===== config.mk =====
export PLATFORM = asap7
export DESIGN_NAME = vai_tx_c0_arbiter_flat
export DESIGN_NICKNAME = d
export VERILOG_FILES = /design/src/rtl/vai_tx_c0_arbiter_if.sv /design/src/rtl/vai_tx_c0_arbiter.sv /design/src/flat_wrapper.sv
export SDC_FILE = /design/constraint.sdc
export NUM_CORES = 2
export LEC_CHECK = 0
export BUFFER_PORTS_ARGS = -buffer_cell BUFx2_ASAP7_75t_R
export CORE_MARGIN = 0.75
export CORE_UTILIZATION = 40
export CORNER = TC
export DETAILED_ROUTE_END_ITERATION = 10
export SLEW_MARGIN = 25
export SYNTH_ARGS = -nofsm -noshare
export SYNTH_HDL_FRONTEND = slang
export SYNTH_SLANG_ARGS = --single-unit

===== constraint.sdc =====
# times in ps, capacitances in fF
create_clock -name clk -period 1320 [get_ports clk]
set_input_delay 198 -clock clk [delete_from_list [all_inputs] [get_ports clk]]
set_output_delay 198 -clock clk [all_outputs]
set_load 1 [all_outputs]

===== src/rtl/vai_tx_c0_arbiter_if.sv =====
// CCI-P c0 Tx read-request sharing bus: per-AFU request side, upstream
// issue side, Rx response-return pulses and per-AFU address offsets.
interface vai_tx_c0_arbiter_if #(
  parameter int NUM_SUB_AFUS = 8,
  parameter int VMID_WIDTH   = $clog2(NUM_SUB_AFUS)
);
  logic [NUM_SUB_AFUS-1:0]        afu_req_valid;
  logic [NUM_SUB_AFUS-1:0][41:0]  afu_req_addr;
  logic [NUM_SUB_AFUS-1:0][15:0]  afu_req_mdata;
  logic [NUM_SUB_AFUS-1:0]        afu_req_ready;
  logic [NUM_SUB_AFUS-1:0][63:0]  offset_array;
  logic                           rsp_valid;
  logic [VMID_WIDTH-1:0]          rsp_vmid;
  logic                           up_almfull;
  logic                           up_req_valid;
  logic [41:0]                    up_req_addr;
  logic [15:0]                    up_req_mdata;
  logic [NUM_SUB_AFUS-1:0]        err_underflow;

  // Arbiter side
  modport slave (
    input  afu_req_valid, afu_req_addr, afu_req_mdata, offset_array,
    input  rsp_valid, rsp_vmid, up_almfull,
    output afu_req_ready, up_req_valid, up_req_addr, up_req_mdata, err_underflow
  );

  // Requester / environment side
  modport master (
    output afu_req_valid, afu_req_addr, afu_req_mdata, offset_array,
    output rsp_valid, rsp_vmid, up_almfull,
    input  afu_req_ready, up_req_valid, up_req_addr, up_req_mdata, err_underflow
  );
endinterface


===== src/rtl/vai_tx_c0_arbiter.sv =====
// Round-robin arbiter sharing the upstream c0 Tx read channel among sub-AFUs.
// Each AFU feeds a 2-entry FIFO; the winner's request is translated (base
// offset added, vmid stamped into the top mdata bits) into a registered
// upstream issue slot. Per-AFU outstanding reads are bounded using the Rx
// response-return pulses.
module vai_tx_c0_arbiter #(
  parameter int NUM_SUB_AFUS    = 8,
  parameter int VMID_WIDTH      = $clog2(NUM_SUB_AFUS),
  parameter int MAX_OUTSTANDING = 64
) (
  input  logic               clk,
  input  logic               reset,
  vai_tx_c0_arbiter_if.slave bus
);

  localparam int              N       = NUM_SUB_AFUS;
  localparam int              IDX_W   = $clog2(NUM_SUB_AFUS);
  localparam int              MD_LO_W = 16 - VMID_WIDTH;
  localparam logic [7:0]      MAX_CNT = 8'(MAX_OUTSTANDING);

  // FIFO state: occupancy, read head and two storage slots per AFU
  logic [N-1:0][1:0]       fcnt_q;
  logic [N-1:0]            fhead_q;
  logic [N-1:0][1:0][41:0] faddr_q;
  logic [N-1:0][1:0][15:0] fmd_q;

  // Per-AFU in-flight read counters and sticky underflow flags
  logic [N-1:0][7:0]       ocnt_q;
  logic [N-1:0]            err_q;

  // Arbitration / issue state
  logic [IDX_W-1:0]        ptr_q;
  logic                    almfull_q;
  logic                    up_valid_q;
  logic [41:0]             up_addr_q;
  logic [15:0]             up_md_q;

  // Combinational decode
  logic [N-1:0]            ready;
  logic [N-1:0]            push;
  logic [N-1:0]            pop;
  logic [N-1:0]            elig;
  logic [N-1:0]            rsp_hit;
  logic [N-1:0]            wr_idx;
  logic                    gnt_vld;
  logic [IDX_W-1:0]        gnt_idx;
  logic [IDX_W-1:0]        cand;
  logic [41:0]             head_addr;
  logic [15:0]             head_md;
  logic [41:0]             gnt_addr_d;
  logic [15:0]             gnt_md_d;

  // Only the low 42 bits of each offset take part in translation
  logic                    unused_offset_hi;

  // Per-AFU FIFO handshake, eligibility and response decode
  always_comb begin
    ready   = '0;
    push    = '0;
    elig    = '0;
    rsp_hit = '0;
    wr_idx  = '0;
    for (int i = 0; i < N; i++) begin
      ready[i]   = (fcnt_q[i] != 2'd2);
      push[i]    = bus.afu_req_valid[i] && ready[i];
      elig[i]    = (fcnt_q[i] != 2'd0) && (ocnt_q[i] < MAX_CNT);
      rsp_hit[i] = bus.rsp_valid && (bus.rsp_vmid == VMID_WIDTH'(i));
      // Empty: write at head; one entry: write behind it
      wr_idx[i]  = fhead_q[i] ^ fcnt_q[i][0];
    end
  end

  // Round-robin search starting at ptr_q; index arithmetic wraps since N is 2^k
  always_comb begin
    gnt_vld = 1'b0;
    gnt_idx = '0;
    cand    = '0;
    if (!almfull_q) begin
      for (int k = 0; k < N; k++) begin
        cand = ptr_q + IDX_W'(k);
        if (!gnt_vld && elig[cand]) begin
          gnt_vld = 1'b1;
          gnt_idx = cand;
        end
      end
    end
  end

  // Pop decode and request translation for the winner
  always_comb begin
    pop = '0;
    for (int i = 0; i < N; i++) begin
      pop[i] = gnt_vld && (gnt_idx == IDX_W'(i));
    end
    head_addr  = faddr_q[gnt_idx][fhead_q[gnt_idx]];
    head_md    = fmd_q[gnt_idx][fhead_q[gnt_idx]];
    gnt_addr_d = head_addr + bus.offset_array[gnt_idx][41:0];
    gnt_md_d   = {VMID_WIDTH'(gnt_idx), head_md[MD_LO_W-1:0]};
  end

  always_comb begin
    unused_offset_hi = 1'b0;
    for (int i = 0; i < N; i++) begin
      unused_offset_hi = unused_offset_hi ^ (^bus.offset_array[i][63:42]);
    end
  end

  // FIFO occupancy and head pointer; push+pop on one AFU keeps the count
  always_ff @(posedge clk) begin
    if (!reset) begin
      fcnt_q  <= '0;
      fhead_q <= '0;
    end else begin
      for (int i = 0; i < N; i++) begin
        if (push[i] && !pop[i]) begin
          fcnt_q[i] <= fcnt_q[i] + 2'd1;
        end else if (pop[i] && !push[i]) begin
          fcnt_q[i] <= fcnt_q[i] - 2'd1;
        end
        if (pop[i]) begin
          fhead_q[i] <= ~fhead_q[i];
        end
      end
    end
  end

  // FIFO storage writes (data only, no reset needed)
  always_ff @(posedge clk) begin
    for (int i = 0; i < N; i++) begin
      if (push[i]) begin
        faddr_q[i][wr_idx[i]] <= bus.afu_req_addr[i];
        fmd_q[i][wr_idx[i]]   <= bus.afu_req_mdata[i];
      end
    end
  end

  // Outstanding-read counters; a response at zero flags a sticky underflow
  always_ff @(posedge clk) begin
    if (!reset) begin
      ocnt_q <= '0;
      err_q  <= '0;
    end else begin
      for (int i = 0; i < N; i++) begin
        if (pop[i] && !rsp_hit[i]) begin
          ocnt_q[i] <= ocnt_q[i] + 8'd1;
        end else if (rsp_hit[i] && !pop[i]) begin
          if (ocnt_q[i] == 8'd0) begin
            err_q[i] <= 1'b1;
          end else begin
            ocnt_q[i] <= ocnt_q[i] - 8'd1;
          end
        end
      end
    end
  end

  // Almost-full register, RR pointer and upstream issue register
  always_ff @(posedge clk) begin
    if (!reset) begin
      almfull_q  <= 1'b0;
      ptr_q      <= '0;
      up_valid_q <= 1'b0;
      up_addr_q  <= '0;
      up_md_q    <= '0;
    end else begin
      almfull_q  <= bus.up_almfull;
      up_valid_q <= gnt_vld;
      if (gnt_vld) begin
        ptr_q     <= gnt_idx + IDX_W'(1);
        up_addr_q <= gnt_addr_d;
        up_md_q   <= gnt_md_d;
      end
    end
  end

  assign bus.afu_req_ready = ready;
  assign bus.up_req_valid  = up_valid_q;
  assign bus.up_req_addr   = up_addr_q;
  assign bus.up_req_mdata  = up_md_q;
  assign bus.err_underflow = err_q;

endmodule


===== src/flat_wrapper.sv =====
// flat-port wrapper written by rule: the top's interface ports become plain ports
module vai_tx_c0_arbiter_flat 
#(
  parameter int NUM_SUB_AFUS    = 8,
  parameter int VMID_WIDTH      = $clog2(NUM_SUB_AFUS),
  parameter int MAX_OUTSTANDING = 64
)
  (clk, reset, bus_afu_req_valid, bus_afu_req_addr, bus_afu_req_mdata, bus_offset_array, bus_rsp_valid, bus_rsp_vmid, bus_up_almfull, bus_afu_req_ready, bus_up_req_valid, bus_up_req_addr, bus_up_req_mdata, bus_err_underflow);
  vai_tx_c0_arbiter_if #(.NUM_SUB_AFUS(NUM_SUB_AFUS), .VMID_WIDTH(VMID_WIDTH)) bus_i ();
  input  logic clk;
  input  logic reset;
  input wire logic [$bits(bus_i.afu_req_valid)-1:0] bus_afu_req_valid;
  input wire logic [$bits(bus_i.afu_req_addr)-1:0] bus_afu_req_addr;
  input wire logic [$bits(bus_i.afu_req_mdata)-1:0] bus_afu_req_mdata;
  input wire logic [$bits(bus_i.offset_array)-1:0] bus_offset_array;
  input wire logic [$bits(bus_i.rsp_valid)-1:0] bus_rsp_valid;
  input wire logic [$bits(bus_i.rsp_vmid)-1:0] bus_rsp_vmid;
  input wire logic [$bits(bus_i.up_almfull)-1:0] bus_up_almfull;
  output wire logic [$bits(bus_i.afu_req_ready)-1:0] bus_afu_req_ready;
  output wire logic [$bits(bus_i.up_req_valid)-1:0] bus_up_req_valid;
  output wire logic [$bits(bus_i.up_req_addr)-1:0] bus_up_req_addr;
  output wire logic [$bits(bus_i.up_req_mdata)-1:0] bus_up_req_mdata;
  output wire logic [$bits(bus_i.err_underflow)-1:0] bus_err_underflow;
  assign bus_i.afu_req_valid = bus_afu_req_valid;
  assign bus_i.afu_req_addr = bus_afu_req_addr;
  assign bus_i.afu_req_mdata = bus_afu_req_mdata;
  assign bus_i.offset_array = bus_offset_array;
  assign bus_i.rsp_valid = bus_rsp_valid;
  assign bus_i.rsp_vmid = bus_rsp_vmid;
  assign bus_i.up_almfull = bus_up_almfull;
  assign bus_afu_req_ready = bus_i.afu_req_ready;
  assign bus_up_req_valid = bus_i.up_req_valid;
  assign bus_up_req_addr = bus_i.up_req_addr;
  assign bus_up_req_mdata = bus_i.up_req_mdata;
  assign bus_err_underflow = bus_i.err_underflow;
  vai_tx_c0_arbiter #(.NUM_SUB_AFUS(NUM_SUB_AFUS), .VMID_WIDTH(VMID_WIDTH), .MAX_OUTSTANDING(MAX_OUTSTANDING)) u_core (.clk(clk), .reset(reset), .bus(bus_i));
endmodule

==> run_results.csv <==
group,metric,value,unit
placed_design,dp_hpwl,20500,microns
synthesis,synth_seq_cells,1039,
routing,drcViolationCount,0,
critical_path,max_stage_delay,133,ps
final_layout,layout.nets,7300,
clocking,cts.sink_count,1039,
clocking,cts_buffers,58,
clocking,cts_tree,"built",
synthesis,synth.avg_cell_area,0.132,sq um
routing,first_iter_violations,1387,
timing,slew_viol_final,0,
clocking,cts_resized,0,
synthesis,synth_cell_types,49,
floorplanning,num_io_pins,1066,
routing,totalWireLength,27700,microns
routing,first_pass_iters,7,
clocking,insertion_delay,104,ps
global_routing,grtUsageTotal,0.156,
global_routing,grt_pass1_vias,51000,
routing,highest_layer,"M6",
clocking,post-cts-setup-buffers,0,
floorplanning,fp.dieW,45.1,microns
routing,dr_wl_m3,11600,microns
routing,via_count,60600,
critical_path,crit_top_cell,"AO221x1",
floorplanning,start_util,0.402,
critical_path,reg2reg_slack,109,ps
timing,max_freq,0.826,GHz
synthesis,synthCells,5734,
synthesis,synthMostInstantiatedCell,"AO21x1",
outcome,status,"finished, final reports clean",
synthesis,yosysSeqAreaShare,0.399,
global_routing,grt_pass1_wl,37200,microns
synthesis,synth_largest_area_cell,"DFFHQNx1",
global_routing,grt_start_max_net_pins,106,
critical_path,worst_path_max_delay_cell,"DFFHQNx1",
timing,worst_pin_slew,247,ps
final_layout,nFillCells,9593,
placed_design,place_ws,163,ps
min_path,min_path_type,"register to register",
placed_design,place_congestion,0.623,
clocking,clkTransAtPathRegs,17,ps
timing,max-slew-margin-rel,0.227,
critical_path,worstSetupPathType,"register to register",
clocking,root_buffer,"BUFx16f",
clocking,cts_max_level,2,
final_layout,diodes,0,
timing,fin_ws,109,ps
critical_path,endpoint_kind,"register",
placed_design,port_buffers,865,
synthesis,yosysWarningCount,1,
final_layout,area_growth,11.2,%
synthesis,synth.area.top_cells,"DFFHQNx1 (40%), AO21x1 (14%), NOR2x1 (11%)",
critical_path,crit_path_start_kind,"register",
clocking,hold_buffers,0,
synthesis,synth_area,760,sq um
floorplanning,coreArea,0.00189,sq mm
critical_path,crit_chain,"INVx1 > AND5x1 > OR4x1 > NAND2x1 > AND3x2 > AND4x1 > BUFx3 > OR2x2 > AO211x2 > BUFx6f > BUFx24 > OA21x2 > OA211x2 > AO221x1 > AO21x1 > AOI211x1 > AND5x1 > AO222x2 > AO221x1 > AO221x1 > AO221x1 > AO21x1 > XOR2x2 > AOI21x1",
final_layout,seq_area,303,sq um
placed_design,placed_area,809,sq um
synthesis,syn_nets,6751,
critical_path,cp.arrival,1289,ps
timing,hold_viol_final,0,
routing,wl_m4,4110,microns
final_layout,multiInputGateArea,414,sq um
final_layout,final_cell_area,845,sq um
floorplanning,die-area,0.00203,sq mm
run,drv_cap,0,
synthesis,ys_top_cells_by_count,"AO21x1 (1217), DFFHQNx1 (1039), NOR2x1 (957)",
synthesis,async_flop_share,0,
global_routing,grt-ovfl-total,0,
floorplanning,rows,161,
timing,fin_skew,17.1,ps
clocking,cts_buffer_depth,3,
synthesis,yosysTopAreaCellShare,0.399,
timing,rsz0062_at_grt,"false",
timing,fin_crit_sh,0.917,
timing,min_period,1211,ps
floorplanning,die_h,45.1,microns
routing,wl_m2,10600,microns
timing,setup_viol,0,
timing,hold-worst-slack,53.7,ps
routing,wl_per_cell,4.12,microns
routing,postRouteAntennaNets,0,
final_layout,drive_gt1_frac,0.348,
timing,tns,0,ps
synthesis,synth_ff_type,"DFFHQNx1",
routing,viasPerCell,9.00,
critical_path,path_max_fanout,55,
critical_path,required,1398,ps
## per-layer routing
metal,vias up,GRT usage
M1,21400,-
M2,33700,0.375
M3,4724,0.277
M4,780,0.0732
M5,24,0.0476
M6,0,0
M7,-,0
## layout by cell type (no fill, tap or decap), types with 26 or more instances in the layout
master and instances:
AO222x2 66, XOR2x2 56, OA211x2 253, OA222x2 41
NAND2x1 101, AO21x1 1217, OR4x1 28, XNOR2x2 69
OA21x2 225, BUFx3 46, NOR2x1 957, AND2x2 181
BUFx2 879, FAx1 26, BUFx6f 29, AOI21x1 48
OR3x1 92, OA22x2 147, INVx1 189, AO32x1 37
DFFHQNx1 1038, AND3x1 99, OAI21x1 52, AO221x1 64
OR2x2 61, BUFx24 66, AND4x1 59
## path summary, 6_finish.rpt
kind / depth (start not counted) / to / startpoint
setup / recovery: 24 / u_core.bus.up_req_addr[38] / u_core.ptr_q[0]
hold / removal: 1 / u_core.bus.up_req_addr[41] / u_core.bus.up_req_addr[41]
setup reg to reg: 24 / u_core.bus.up_req_addr[38] / u_core.ptr_q[0]
hold reg to reg: 1 / u_core.bus.up_req_addr[41] / u_core.bus.up_req_addr[41]
## worst max-delay path, delay by kind of cell, from the launching register on
kind                   cells  cell delay, ps
AND/OR/NAND/NOR            7             312
XOR/XNOR                   1              30
flip-flops                 1             133
buffers and inverters      4             218
AO/OA/AOI/OAI             12             423
## registers in the layout (all words and copies together), names as in the netlist
signal                    count
u_core.bus.err_underflow      8
u_core.fhead_q                8
u_core.ocnt_q                64
u_core.fcnt_q                16
u_core.bus.up_req_addr       42
u_core.fmd_q                208
u_core.almfull_q              1
u_core.bus.up_req_mdata      16
u_core.faddr_q              672
u_core.bus.up_req_valid       1
u_core.ptr_q                  3
## cell type report
type,instances,share of cell area
Multi-Input combinational cell,4042,0.490
Inverter,191,0.00993
Clock inverter,16,0.00254
Sequential cell,1039,0.359
Timing Repair Buffer,951,0.0899
Tap cell,403,0.0139
Clock buffer,89,0.0348
## cells by family after synthesis
logic type      after synthesis  synth area share
flops                      1039             0.399
simple gates               1637             0.194
compound gates             2230             0.314
fa+ha+maj                    50            0.0111
xor+xnor                    125            0.0264
buf+inv                     653            0.0562
## stage by stage
step,utilization,instances
after floorplan,-,5734
after global placement,0.428,6616
after detailed placement,0.428,6617
after CTS,0.444,6722
after global routing,0.446,6731
final,0.446,6731
Power is left out: the tool's default activity adds up to more than one toggle a clock period on the data nets, which glitch-free logic cannot reach.
